===== src/rtl/npu_pkg.sv =====
// ============================================================================
// Module   : npu_pkg
// Brief    : Shared sizes, types and FSM encoding for the MV write-back path.
// Revision : 1.0 - initial release
// ============================================================================
`default_nettype none

package npu_pkg;

    localparam int IDATAW      = 8;
    localparam int LANES       = 4;
    localparam int BATCH       = 2;
    localparam int ACCUM_DATAW = 32;
    localparam int NUM_ATOMS   = 4;
    localparam int MV_RF_DEPTH = 512;

    localparam int MV_RF_ADDRW = $clog2(MV_RF_DEPTH);
    localparam int ATOM_IDW    = (NUM_ATOMS > 1) ? $clog2(NUM_ATOMS) : 1;
    localparam int CNTW        = 16;
    localparam int SHIFTW      = $clog2(ACCUM_DATAW);
    localparam int LANE_IDW    = (LANES > 1) ? $clog2(LANES) : 1;
    localparam int BEATW       = (BATCH > 1) ? $clog2(BATCH) : 1;

    localparam int SAT_MAX = (2 ** (IDATAW - 1)) - 1;
    localparam int SAT_MIN = -(2 ** (IDATAW - 1));

    typedef logic [BATCH-1:0][ACCUM_DATAW-1:0] accum_row_t;
    typedef logic [LANES-1:0][IDATAW-1:0]      rf_vec_t;

    typedef enum logic [1:0] {
        WB_IDLE  = 2'd0,
        WB_FILL  = 2'd1,
        WB_DRAIN = 2'd2,
        WB_DONE  = 2'd3
    } wb_state_t;

endpackage

`default_nettype wire


===== src/rtl/requant_unit.sv =====
// ============================================================================
// Module   : requant_unit
// Brief    : One-element round / arithmetic shift / saturate to IDATAW.
//            Optional ReLU clamp when MV_WRITEBACK_RELU_EN is defined.
// Revision : 1.0 - initial release
// ============================================================================
`default_nettype none

module requant_unit
    import npu_pkg::*;
(
    input  logic [ACCUM_DATAW-1:0] x_i,
    input  logic [SHIFTW-1:0]      shift_i,
    output logic [IDATAW-1:0]      y_o
);

    localparam logic signed [ACCUM_DATAW:0] c_sat_max = (ACCUM_DATAW + 1)'(SAT_MAX);
    localparam logic signed [ACCUM_DATAW:0] c_sat_min = (ACCUM_DATAW + 1)'(SAT_MIN);

    logic signed [ACCUM_DATAW:0] w_x_ext;
    logic signed [ACCUM_DATAW:0] w_round;
    logic signed [ACCUM_DATAW:0] w_sum;
    logic signed [ACCUM_DATAW:0] w_shifted;
    logic        [IDATAW-1:0]    w_sat;

    // One guard bit keeps x + round from overflowing before the shift.
    always_comb begin
        w_x_ext = {x_i[ACCUM_DATAW-1], x_i};
        w_round = '0;
        if (shift_i != '0) begin
            w_round = (ACCUM_DATAW + 1)'(1) << (shift_i - SHIFTW'(1));
        end
        w_sum     = w_x_ext + w_round;
        w_shifted = w_sum >>> shift_i;

        if (w_shifted > c_sat_max) begin
            w_sat = c_sat_max[IDATAW-1:0];
        end else if (w_shifted < c_sat_min) begin
            w_sat = c_sat_min[IDATAW-1:0];
        end else begin
            w_sat = w_shifted[IDATAW-1:0];
        end

`ifdef MV_WRITEBACK_RELU_EN
        y_o = w_sat[IDATAW-1] ? '0 : w_sat;
`else
        y_o = w_sat;
`endif
    end

endmodule

`default_nettype wire


===== src/rtl/mv_writeback.sv =====
// ============================================================================
// Module   : mv_writeback
// Brief    : Drains accumulator rows, requantizes, packs LANES rows per batch
//            item and writes the vectors back into the slice MV register file.
//            Build option: MV_WRITEBACK_RELU_EN (ReLU after saturation).
// Revision : 1.0 - initial release
// ============================================================================
`default_nettype none

module mv_writeback
    import npu_pkg::*;
(
    input  logic                   clk,
    input  logic                   rst,
    input  logic                   i_cmd_valid,
    output logic                   o_cmd_ready,
    input  logic [MV_RF_ADDRW-1:0] i_cmd_base,
    input  logic [ATOM_IDW-1:0]    i_cmd_wid,
    input  logic [CNTW-1:0]        i_cmd_rows,
    input  logic [SHIFTW-1:0]      i_cmd_shift,
    input  accum_row_t             i_ofifo_data,
    input  logic                   i_ofifo_ready,
    output logic                   o_ofifo_ren,
    output logic [MV_RF_ADDRW-1:0] o_waddr,
    output logic [ATOM_IDW-1:0]    o_wid,
    output rf_vec_t                o_wdata,
    output logic                   o_wvalid,
    output logic                   o_busy,
    output logic                   o_done
);

    localparam logic [LANE_IDW-1:0] c_last_lane = LANE_IDW'(LANES - 1);
    localparam logic [BEATW-1:0]    c_last_beat = BEATW'(BATCH - 1);

    wb_state_t              state_q, state_d;
    logic [MV_RF_ADDRW-1:0] grp_addr_q, grp_addr_d;
    logic [ATOM_IDW-1:0]    wid_q, wid_d;
    logic [CNTW-1:0]        rows_q, rows_d;
    logic [CNTW-1:0]        rows_done_q, rows_done_d;
    logic [SHIFTW-1:0]      shift_q, shift_d;
    logic [LANE_IDW-1:0]    lane_q, lane_d;
    logic [BEATW-1:0]       beat_q, beat_d;
    rf_vec_t                buf_q [BATCH];
    rf_vec_t                buf_d [BATCH];
    logic [MV_RF_ADDRW-1:0] waddr_q, waddr_d;
    logic [ATOM_IDW-1:0]    wid_out_q, wid_out_d;
    rf_vec_t                wdata_q, wdata_d;
    logic                   wvalid_q, wvalid_d;
    logic                   done_q, done_d;

    logic [BATCH-1:0][IDATAW-1:0] w_rq;

    for (genvar b = 0; b < BATCH; b++) begin : g_requant
        requant_unit u_requant (
            .x_i     (i_ofifo_data[b]),
            .shift_i (shift_q),
            .y_o     (w_rq[b])
        );
    end

    always_comb begin
        state_d     = state_q;
        grp_addr_d  = grp_addr_q;
        wid_d       = wid_q;
        rows_d      = rows_q;
        rows_done_d = rows_done_q;
        shift_d     = shift_q;
        lane_d      = lane_q;
        beat_d      = beat_q;
        buf_d       = buf_q;
        waddr_d     = waddr_q;
        wid_out_d   = wid_out_q;
        wdata_d     = wdata_q;
        wvalid_d    = 1'b0;
        done_d      = 1'b0;
        o_ofifo_ren = 1'b0;

        case (state_q)
            WB_IDLE: begin
                if (i_cmd_valid) begin
                    grp_addr_d  = i_cmd_base;
                    wid_d       = i_cmd_wid;
                    rows_d      = i_cmd_rows;
                    shift_d     = i_cmd_shift;
                    rows_done_d = '0;
                    lane_d      = '0;
                    beat_d      = '0;
                    for (int b = 0; b < BATCH; b++) buf_d[b] = '0;
                    state_d = (i_cmd_rows == '0) ? WB_DONE : WB_FILL;
                end
            end
            WB_FILL: begin
                o_ofifo_ren = i_ofifo_ready;
                if (i_ofifo_ready) begin
                    for (int b = 0; b < BATCH; b++) buf_d[b][lane_q] = w_rq[b];
                    lane_d      = lane_q + LANE_IDW'(1);
                    rows_done_d = rows_done_q + CNTW'(1);
                    if (lane_q == c_last_lane || rows_done_d == rows_q) begin
                        beat_d  = '0;
                        state_d = WB_DRAIN;
                    end
                end
            end
            WB_DRAIN: begin
                // Address wrap relies on MV_RF_DEPTH being a power of two.
                wvalid_d  = 1'b1;
                wdata_d   = buf_q[beat_q];
                waddr_d   = grp_addr_q + MV_RF_ADDRW'(beat_q);
                wid_out_d = wid_q;
                beat_d    = beat_q + BEATW'(1);
                if (beat_q == c_last_beat) begin
                    for (int b = 0; b < BATCH; b++) buf_d[b] = '0;
                    grp_addr_d = grp_addr_q + MV_RF_ADDRW'(BATCH);
                    lane_d     = '0;
                    state_d    = (rows_done_q == rows_q) ? WB_DONE : WB_FILL;
                end
            end
            WB_DONE: begin
                done_d  = 1'b1;
                state_d = WB_IDLE;
            end
            default: state_d = WB_IDLE;
        endcase
    end

    always_ff @(posedge clk) begin
        if (rst) begin
            state_q     <= WB_IDLE;
            grp_addr_q  <= '0;
            wid_q       <= '0;
            rows_q      <= '0;
            rows_done_q <= '0;
            shift_q     <= '0;
            lane_q      <= '0;
            beat_q      <= '0;
            for (int b = 0; b < BATCH; b++) buf_q[b] <= '0;
            waddr_q     <= '0;
            wid_out_q   <= '0;
            wdata_q     <= '0;
            wvalid_q    <= 1'b0;
            done_q      <= 1'b0;
        end else begin
            state_q     <= state_d;
            grp_addr_q  <= grp_addr_d;
            wid_q       <= wid_d;
            rows_q      <= rows_d;
            rows_done_q <= rows_done_d;
            shift_q     <= shift_d;
            lane_q      <= lane_d;
            beat_q      <= beat_d;
            for (int b = 0; b < BATCH; b++) buf_q[b] <= buf_d[b];
            waddr_q     <= waddr_d;
            wid_out_q   <= wid_out_d;
            wdata_q     <= wdata_d;
            wvalid_q    <= wvalid_d;
            done_q      <= done_d;
        end
    end

    assign o_cmd_ready = (state_q == WB_IDLE);
    assign o_busy      = (state_q != WB_IDLE);
    assign o_waddr     = waddr_q;
    assign o_wid       = wid_out_q;
    assign o_wdata     = wdata_q;
    assign o_wvalid    = wvalid_q;
    assign o_done      = done_q;

endmodule

`default_nettype wire


===== config.mk =====
export PLATFORM = asap7
export DESIGN_NAME = mv_writeback
export DESIGN_NICKNAME = d
export VERILOG_FILES = /design/src/rtl/npu_pkg.sv /design/src/rtl/requant_unit.sv /design/src/rtl/mv_writeback.sv
export SDC_FILE = /design/constraint.sdc
export NUM_CORES = 1
export LEC_CHECK = 0
export BUFFER_PORTS_ARGS = -buffer_cell BUFx2_ASAP7_75t_R
export CORE_MARGIN = 1
export CORE_UTILIZATION = 63
export CORNER = TC
export DETAILED_ROUTE_END_ITERATION = 12
export HOLD_SLACK_MARGIN = 5.0
export PLACE_DENSITY = 0.91
export SKIP_LAST_GASP = 1
export SLEW_MARGIN = 40
export SYNTH_ARGS = -nofsm -noshare
export SYNTH_HDL_FRONTEND = slang
export SYNTH_SLANG_ARGS = --single-unit

===== constraint.sdc =====
# times in ps, capacitances in fF
create_clock -name clk -period 1132 [get_ports clk]
set_input_delay 226.4 -clock clk [delete_from_list [all_inputs] [get_ports clk]]
set_output_delay 226.4 -clock clk [all_outputs]
set_load 0.5 [all_outputs]

Word-level counts from Yosys, hierarchy flattened
Cells that the tools add are included.
{"block": "op_classes", "n_bitwise": 1, "div_mod_pow": 0, "n_mux": 40, "n_reduce_logical": 15, "add_sub_neg": 8, "n_eq_ne": 10, "shift": 3, "multipliers": 0, "magnitude_cmp": 7}
{"operator": "$mux W64", "count": 3}
{"operator": "$pmux W64 S3", "count": 1}
{"operator": "$mux W32", "count": 3}
{"operator": "$add A32 B33 Y33", "count": 2}
{"operator": "$gt A33 B8 Y1 const B", "count": 2}
{"operator": "$lt A33 B8 Y1 const B", "count": 2}
{"operator": "$sshr A33 B5 Y33", "count": 2}
{"operator": "$bwmux W32", "count": 2}
{"operator": "$mux W8", "count": 5}
{"operator": "$mux W33", "count": 1}
{"operator": "$shl A1 B5 Y33 const A", "count": 1}
{"operator": "$eq A16 B16 Y1", "count": 2}
{"operator": "$mux W16", "count": 2}
{"operator": "$pmux W16 S2", "count": 1}
{"operator": "$mux W2", "count": 9}
{"operator": "$mux W9", "count": 2}
{"operator": "$pmux W9 S2", "count": 1}
{"operator": "$add A16 B1 Y16 const B", "count": 1}
{"operator": "$demux W8 S2", "count": 1}
{"operator": "$logic_not A16 Y1", "count": 1}
{"operator": "$reduce_and A4 Y1", "count": 3}
{"operator": "$add A9 B1 Y9", "count": 1}
{"operator": "$add A9 B2 Y9 const B", "count": 1}
{"operator": "$ne A2 B2 Y1 const B", "count": 4}
{"operator": "21 further kinds", "count": 31}
{"block": "word_totals", "elab_cells": 108, "output_inout_bits": 48, "rom_bits": 0, "latchBits": 0, "mem_count": 0, "in_bits": 100, "mem_bits_rw": 0, "ff_bits": 162}

Depth between registers and ports, before layout
Gate-level depths: netlist (run 1).
{"block": "logic_depth", "word_depth": 11, "mapped_depth": 26, "ltp_nobuf": 20}

By module
Synthesis (run 1) repeated with hierarchy kept, for this count alone.
{"block": "hier_totals", "cells_unflattened": 2855, "area_unflattened_um2": 329.668}
{"module": "mv_writeback", "cells_per_inst": 887, "seq_area_each_um2": 47.239, "area_each_um2": 115.882, "instances": 1}
{"module": "requant_unit at g_requant[1].u_requant", "cells_per_inst": 997, "seq_area_each_um2": 0.000, "area_each_um2": 107.717, "instances": 1}
{"module": "requant_unit at g_requant[0].u_requant", "cells_per_inst": 971, "seq_area_each_um2": 0.000, "area_each_um2": 106.070, "instances": 1}

Least setup slack after synthesis (run 1)
No wires, ideal clock.
{"block": "synth_timing", "path_type": "reg-to-reg", "start": "register shift_q[0]", "end": "register buf_q[0] (netlist name)", "path_buffers": 9, "setup_ps": 5.8, "setup_slack_ps": 205.9, "arrival_ps": 920.3, "t_required_ps": 1126.2, "period_less_slack_ps": 926.1, "path_stages_with_launch": 27, "cell_sequence": "DFFHQNx1 BUFx6f BUFx3 BUFx2 BUFx2 BUFx2 BUFx2 BUFx2 BUFx2 OR4x1 FAx1 INVx1 MAJx2 AO221x1 BUFx3 AOI221x1 OA211x2 AO21x2 XNOR2x1 AO22x1 OA33x2 OA222x2 OR3x1 OR5x1 OR4x1 AO32x1 AO21x2"}
{"block": "synth_via", "elab_chain_cells": 11}
{"element": "start, declared", "line_no": "mv_writeback.sv:40", "source": "logic [SHIFTW-1:0] shift_q, shift_d;"}
{"element": "start signal, assigned", "line_no": "mv_writeback.sv:148", "source": "shift_q <= shift_d;"}
{"element": "$sub A5 B1 Y5", "line_no": "requant_unit.sv:31", "source": "w_round = (ACCUM_DATAW + 1)'(1) << (shift_i - SHIFTW'(1));"}
{"element": "$shl A1 B5 Y33", "line_no": "requant_unit.sv:31"}
{"element": "$mux W33", "line_no": "requant_unit.sv:30", "source": "if (shift_i != '0) begin"}
{"element": "$add A32 B33 Y33", "line_no": "requant_unit.sv:33", "source": "w_sum = w_x_ext + w_round;"}
{"element": "$sshr A33 B5 Y33 *", "line_no": "requant_unit.sv:34", "source": "w_shifted = w_sum >>> shift_i;"}
{"element": "$lt A33 B8 Y1", "line_no": "requant_unit.sv:38", "source": "end else if (w_shifted < c_sat_min) begin"}
{"element": "$mux W8", "line_no": "requant_unit.sv:38"}
{"element": "$mux W8 *", "line_no": "requant_unit.sv:36", "source": "if (w_shifted > c_sat_max) begin"}
{"element": "$bwmux W32 *", "line_no": "mv_writeback.sv:95", "source": "for (int b = 0; b < BATCH; b++) buf_d[b][lane_q] = w_rq[b];"}
{"element": "$mux W64 *", "line_no": "mv_writeback.sv:94", "source": "if (i_ofifo_ready) begin"}
{"element": "$pmux W64 S3 *", "line_no": "mv_writeback.sv:78", "source": "case (state_q)"}
Mark *: on every way between the ends. The rest lies on a longest branch, timed or not. The select of a mux whose other input is x is not followed.
A chain may end at the register's enable or synchronous reset.

Final worst setup path (run 1)
{"block": "layout_timing", "start": "register shift_q[0]", "end": "register buf_q[37] (netlist name)"}
{"block": "layout_via", "elab_chain_cells": 11}
{"element": "$sub A5 B1 Y5", "line_no": "requant_unit.sv:31"}
{"element": "$shl A1 B5 Y33", "line_no": "requant_unit.sv:31"}
{"element": "$mux W33", "line_no": "requant_unit.sv:30"}
{"element": "$add A32 B33 Y33", "line_no": "requant_unit.sv:33"}
{"element": "$sshr A33 B5 Y33 *", "line_no": "requant_unit.sv:34"}
{"element": "$lt A33 B8 Y1", "line_no": "requant_unit.sv:38"}
{"element": "$mux W8", "line_no": "requant_unit.sv:38"}
{"element": "$mux W8 *", "line_no": "requant_unit.sv:36"}
{"element": "$bwmux W32 *", "line_no": "mv_writeback.sv:95"}
{"element": "$mux W64 *", "line_no": "mv_writeback.sv:94"}
{"element": "$pmux W64 S3 *", "line_no": "mv_writeback.sv:78"}
Marks and branches as above.

==> run metrics, run 1 <==
most common cell after layout, fill and taps aside=AO21x1; Max Clock Skew=10.39 ps; Synth Register Bits=162; M2 usage in global routing=0.3697; row count=82; Post-DRT Antenna Nets=0; status=finished clean; Num CTS Buffers=17; clk slew on worst S/H paths=15 ps; Post-Syn Instances=2636; share of cells above drive strength 1=0.3865; H-tree level count=4; number of max-cap violations=0; worst skew pair latency=83 ps; GRT busiest layer=M2; chip width=between 20 and 25 um; synthesized cell area=between 300 and 400 um2; clk sinks=162; Vias/cell=10.02; Syn Area/Cell=0.1186 um2; register area share after synthesis=0.1511; IO Port Bufs=147; largest net degree at the start of global routing=between 70 and 80; Pwr Total=0.0007114 W; Tightest Pin Transition=200.8 ps; nets@finish=2723; M3 GRT Util=0.3611; max_slew headroom=0.3726; Worst EP arrival=1019 ps; die area=around 600 um2; Pleak=between 200 and 300 nW; slowest CP cell=DFFHQNx3; maximum clock insertion buffer count=2; Core Area=492.6 um2; Finished Layout Cells=2798; Syn Nets=2738; Crit path required time=1190 ps; startpoint types=flip-flop; CP Buf/Inv Count=2; Post-synth top flop=DFFHQNx1; area fraction of the dominant cell type after synthesis=0.1511; gr usage total=0.1725; DR WL/cell=3.138 um; Syn. warnings=1; CTS root buffer=BUFx8; drt pass-1 iters=5; min-delay worst type=reg -> reg; CP Max Fanout=71; CTS-repair resized insts=0; Final HPWL DP=6681 um; Starting DRT DRC Count=roughly 870; total number of vias=about 28000; Final Cycle Share=0.8488; most used cell along the critical path=OR3x1; Cells after DPL=~2800; unrepaired setup endpoints after global routing=no; Initial Util=0.6348; Sum Neg Setup Slack=0 ps; IO Pins=148; routed wire length=8779 um; most frequent cells in the layout=AO21x1, NAND2x1, DFFHQNx1, OA211x2, INVx1; Cell Pwr Density=2205 nW/um2; Netlist cell types=57; endpoints failing hold=0; number of global-route vias before repair=24415; final setup fails=0; global-route wire length before repair=13170 um; Peak Freq=1.041 GHz; CP endpoint kind=flip-flop; max-slew violations=0; Synth area leaders=DFFHQNx1, XNOR2x2, OA211x2; hold buffers post-CTS=0; Peak VDD IR=about 1600 uV; GPL Wtd Cong=0.6871; ys async rst share=0; area leader, netlist=DFFHQNx1; Remaining Overflow, GRT=0; cell family with most CP delay=simple AND/OR/NAND/NOR gates; Chip Height=24.28 um; number of diodes=0; M4 Usage GRT=0.05741; CTS tree=built; Syn-to-layout area delta=3.190%; setup bufs post-CTS=0; crit-path max cell delay=around 110 ps; Remaining DRCs=0; critical path, cell by cell=BUFx10, NOR2x1, BUFx3, AND3x1, XNOR2x2, AND4x1, AND4x1, AND3x1, OR3x1, OR3x1, AND2x2, AO221x1, OA31x2, OR4x1, OR3x1, OA31x2, AO221x1, OAI22x1; critical path class=reg -> reg; Final Critical Period=960.8 ps
-- metrics by stage --
step | instance area [um2] | hold WS, ps | utilization | setup slack (ps)
final | 322.6 | 52.02 | 0.6550 | 171.2
after global routing | 322.6 | 54.32 | 0.6550 | 177.5
after CTS | 322.1 | 52.54 | 0.6538 | 216.6
after detailed placement | 314.4 | 51.67 | 0.6384 | 217.8
after global placement | 314.4 | 51.20 | 0.6383 | 221.7
after floorplan | 312.7 | 49.54 | - | 205.9
-- where the power goes --
part           switching (W)  total (W)  internal (W)
clock network      0.0000845   0.000202      0.000117
registers          0.0000117   0.000193      0.000181
logic               0.000180   0.000317      0.000137
-- kinds of logic after synthesis --
| family | Yosys count | share of synthesized area |
|---|---|---|
| xor gates and xnor gates | 152 | 0.07820 |
| DFF | 162 | 0.1511 |
| and+or+nand+nor | 991 | 0.3023 |
| adders and majority gates | 14 | 0.006342 |
| AOI/OAI and AO/OA | 952 | 0.3880 |
| buffers and inverters | 365 | 0.07410 |
-- state kept, by name, summed over array words and instances, names as in the netlist, 2 cells and up --
signal,cells
grp_addr_q,9
lane_q,2
rows_q,16
shift_q,5
rows_done_q,16
o_waddr,9
o_wid,2
wid_q,2
state_q,2
buf_q,64
o_wdata,32
-- cell type report --
cell class                      count  area (um2)
Tap cell                          164       4.782
Sequential cell                   162       47.37
Fill cell                        2226       169.9
Clock buffer                       19       5.817
Inverter                          157       6.984
Timing Repair Buffer              174       13.60
Multi-Input combinational cell   2109       242.3
Clock inverter                     13       1.808
-- final timing paths --
check / startpoint / to / slack [ps] / depth (start not counted)
worst min-delay path: buf_q[51] / buf_q[51] / 52 / 1
worst max-delay path: shift_q[0] / buf_q[37] / 171 / 18
worst max register to register: shift_q[0] / buf_q[37] / 171 / 18
worst min register to register: buf_q[51] / buf_q[51] / 52 / 1
-- synthesized netlist by cell type, types with 30 or more instances --
| library cell | number |
|---|---|
| AND3x1 | 138 |
| AO21x1 | 185 |
| XNOR2x2 | 119 |
| AOI21x1 | 67 |
| OR3x1 | 126 |
| AO21x2 | 30 |
| OR4x1 | 58 |
| DFFHQNx1 | 162 |
| OAI21x1 | 59 |
| AO32x1 | 40 |
| AO221x1 | 55 |
| NAND2x1 | 157 |
| OA21x2 | 110 |
| NOR2x1 | 87 |
| AOI211x1 | 61 |
| INVx1 | 152 |
| OAI22x1 | 46 |
| BUFx2 | 181 |
| OR2x2 | 114 |
| AND4x1 | 67 |
| AND2x2 | 134 |
| AND5x1 | 32 |
| OA211x2 | 155 |
-- routing by layer --
layer  vias up  wire length [um]
M1        9843                 -
M2       14471              2455
M3        3264              4321
M4         446              1581
M5          10               413
M6           0                 7
M7           -                 0
Power figures use the tool's default switching activity.
==> inputs of run 2 (changes only) <==
- ABC_AREA: not set -> 1
- CORE_UTILIZATION: 63 -> 57
- PLACE_DENSITY: 0.91 -> 0.87
- clock period: 1132 -> 874 ps (I/O delays scaled with it)
==> run metrics, run 2 <==
status=finished clean; DR WL/cell=2.353 um (-25%); top-count cell post-synth=AOI21x1; slowest CP cell=DFFHQNx3; most frequent cells in the layout=AOI21x1, OAI21x1, INVx1, NAND2x1, NOR2x1; GPL Wtd Cong=0.6395 (-6.9%); number of global-route vias before repair=24373 (-0.17%); cell family with most CP delay=simple AND/OR/NAND/NOR gates; Endpoint, Worst Hold=rows_q[14]; pre-CTS setup slack=39.50 ps (-178.3 ps); H-tree level count=4 (unchanged); Post-Syn Instances=3181 (+21%); M3 Wirelength=3935 um (-8.9%); startpoint types=flip-flop; Syn. warnings=1 (unchanged); final setup fails=0 (unchanged); area fraction of the dominant cell type after synthesis=0.1613 (+0.01025); most used cell along the critical path=NAND2x1; hold path start=rows_q[14]; Syn-to-layout area delta=6.219%; number of max-cap violations=0 (unchanged); most common cell after layout, fill and taps aside=AOI21x1; CP endpoint kind=flip-flop; Largest Register=buf_q; clk sinks=162 (unchanged); Cells after DPL=3406 (+23%); register area share after synthesis=0.1367 (-0.01439); maximum clock insertion buffer count=2 (unchanged); share of cells above drive strength 1=0.1794 (-0.2071); Post-DRT Antenna Nets=0 (unchanged); Core Area=597.1 um2 (+21%); CP Buf/Inv Count=3 (+1); die area=708.8 um2 (+20%); hold path depth=1 (unchanged); routed wire length=8111 um (-7.6%); Max Clock Skew=6.939 ps (-3.446 ps); Int Power=0.0005983 W (+37%); clk slew on worst S/H paths=14 ps (about the same); Syn Area/Cell=0.1086 um2 (-8.4%); area leader, netlist=AOI21x1; unrepaired setup endpoints after global routing=no; Final HPWL DP=6770 um (+1.3%); row count=90 (+9.8%); endpoints failing hold=0 (unchanged); WL M2=2834 um (+15%); CP Max Fanout=28 (-61%); CTS root buffer=BUFx8; Peak VDD IR=1700 uV (+9.5%); reg2reg setup slack=30 ps (-142 ps); Syn Nets=3283 (+20%); synthesized cell area=345.6 um2 (+11%); Gate power share=0.493 (+0.047); final worst slack=29.64 ps (-141.5 ps); Cell Pwr Density=2837 nW/um2 (+29%); Flop pwr share=0.236 (-0.035); Tightest Pin Transition=203.6 ps (+2.845 ps); Crit path required time=937 ps (-253 ps); global-route wire length before repair=12560 um (-4.6%); R2R Path End=buf_q[61]; Peak Freq=1.184 GHz (+14%); Psw=0.0004427 W (+60%); worst skew pair latency=80 ps (-4 ps); number of diodes=0 (unchanged); crit-path max cell delay=94 ps (-15 ps); reg2reg start=shift_q[3]; Finished Layout Cells=3447 (+23%); CTS tree=built; largest net degree at the start of global routing=77 (+6.9%); chip width=26.62 um (+9.7%); Remaining Overflow, GRT=0 (unchanged); critical path class=reg -> reg; DR WL M4=1148 um (-27%); nets@finish=3357 (+23%); Final Cycle Share=0.9661 (+0.1173); Final Critical Period=844.4 ps (-116.5 ps); Initial Util=0.5788 (-0.05594); Post-synth top cells=AOI21x1, OAI21x1, INVx1; Num CTS Buffers=17 (unchanged); total number of vias=27604 (-1.5%); Sw Share=0.4251 (+0.03723); Remaining DRCs=0 (unchanged); Highest Signal Layer=M7; Starting DRT DRC Count=488 (-44%); critical path depth in cells=27 (+9); Chip Height=26.62 um (+9.7%); Post-synth top flop=DFFHQNx1; Synth Register Bits=162 (unchanged); max reg flops=64 (unchanged); max-slew violations=0 (unchanged); IO Pins=148 (unchanged); max_slew headroom=0.3637 (-0.008890); Sum Neg Setup Slack=0 ps (unchanged); Pleak=315.2 nW (+13%); Worst EP arrival=907 ps (-112 ps); ys async rst share=0 (unchanged); gr usage total=0.1370 (-0.03546); clock share of power=0.271 (-0.012); Vias/cell=8.008 (-20%); min-delay worst type=reg -> reg; Netlist cell types=44 (-23%); Synth area leaders=AOI21x1, OAI21x1, DFFHQNx1; drt pass-1 iters=6 (+1); Reg2Reg Depth=27 (+9); IO Port Bufs=147 (unchanged)
-- run 2: layout make-up --
cell class | instances | area [um2]
multi-input combinational | 2407 | 264.3
sequential | 162 | 47.37
timing repair buffer | 203 | 21.11
clock inverter | 9 | 1.371
inverter | 464 | 20.66
fill | 2935 | 230.0
tap | 180 | 5.249
clock buffer | 22 | 7.028
-- run 2: cell families (layout without fill, tap and decap cells) --
| family | Yosys count | in the layout | share of synthesized area |
|---|---|---|---|
| compound gates | 1230 | 1230 | 0.4044 |
| simple gates | 1061 | 1061 | 0.3065 |
| buf+inv | 612 | 698 | 0.09872 |
| flops | 162 | 162 | 0.1367 |
| xor+xnor | 109 | 109 | 0.05058 |
| fa+ha+maj | 7 | 7 | 0.003080 |
-- run 2: power by group through the flow --
| stage | registers (W) | clock network, W | logic (W) |
|---|---|---|---|
| after detailed placement | 0.000251 | 0 | 0.000500 |
| after global routing | 0.000246 | 0.000290 | 0.000533 |
| final | 0.000245 | 0.000283 | 0.000513 |
| after global placement | 0.000251 | 0 | 0.000489 |
| after floorplan | 0.000247 | 0 | 0.000447 |
| after CTS | 0.000245 | 0.000283 | 0.000502 |
-- run 2: how the worst max path moves through the flow --
stage                         start        end
finish                   shift_q[3]  buf_q[61]
global route             shift_q[3]  buf_q[61]
CTS                      shift_q[4]  buf_q[62]
detailed placement       shift_q[4]  buf_q[61]
global placement         shift_q[2]  buf_q[58]
floorplan           i_ofifo_data[0]  buf_q[32]
-- run 2: repair_timing --
item                       4_1_cts  5_1_grt
setup buffers                    0        0
hold buffers                     0        0
gates resized for setup          0        3
setup endpoints to repair        0       29
-- run 2: stage by stage --
step                hold slack (ps)  cell area (um2)  utilization  total power (W)
floorplan                     53.33            345.6            -        0.0006939
finish                        55.01            367.1       0.6148         0.001041
global route                  57.74            367.1       0.6148         0.001069
global placement              54.85            350.8       0.5875        0.0007402
detailed placement            55.27            355.3       0.5951        0.0007519
CTS                           55.27            363.7       0.6092         0.001030
-- run 2: layer usage --
layer / GRT usage / vias to the layer above
M2: 0.3313 / 14821
M7: 0.001740 / -
M5: 0.02173 / 6
M1: - / 10680
M6: 0.0001761 / 2
M4: 0.03512 / 140
M3: 0.2747 / 1955
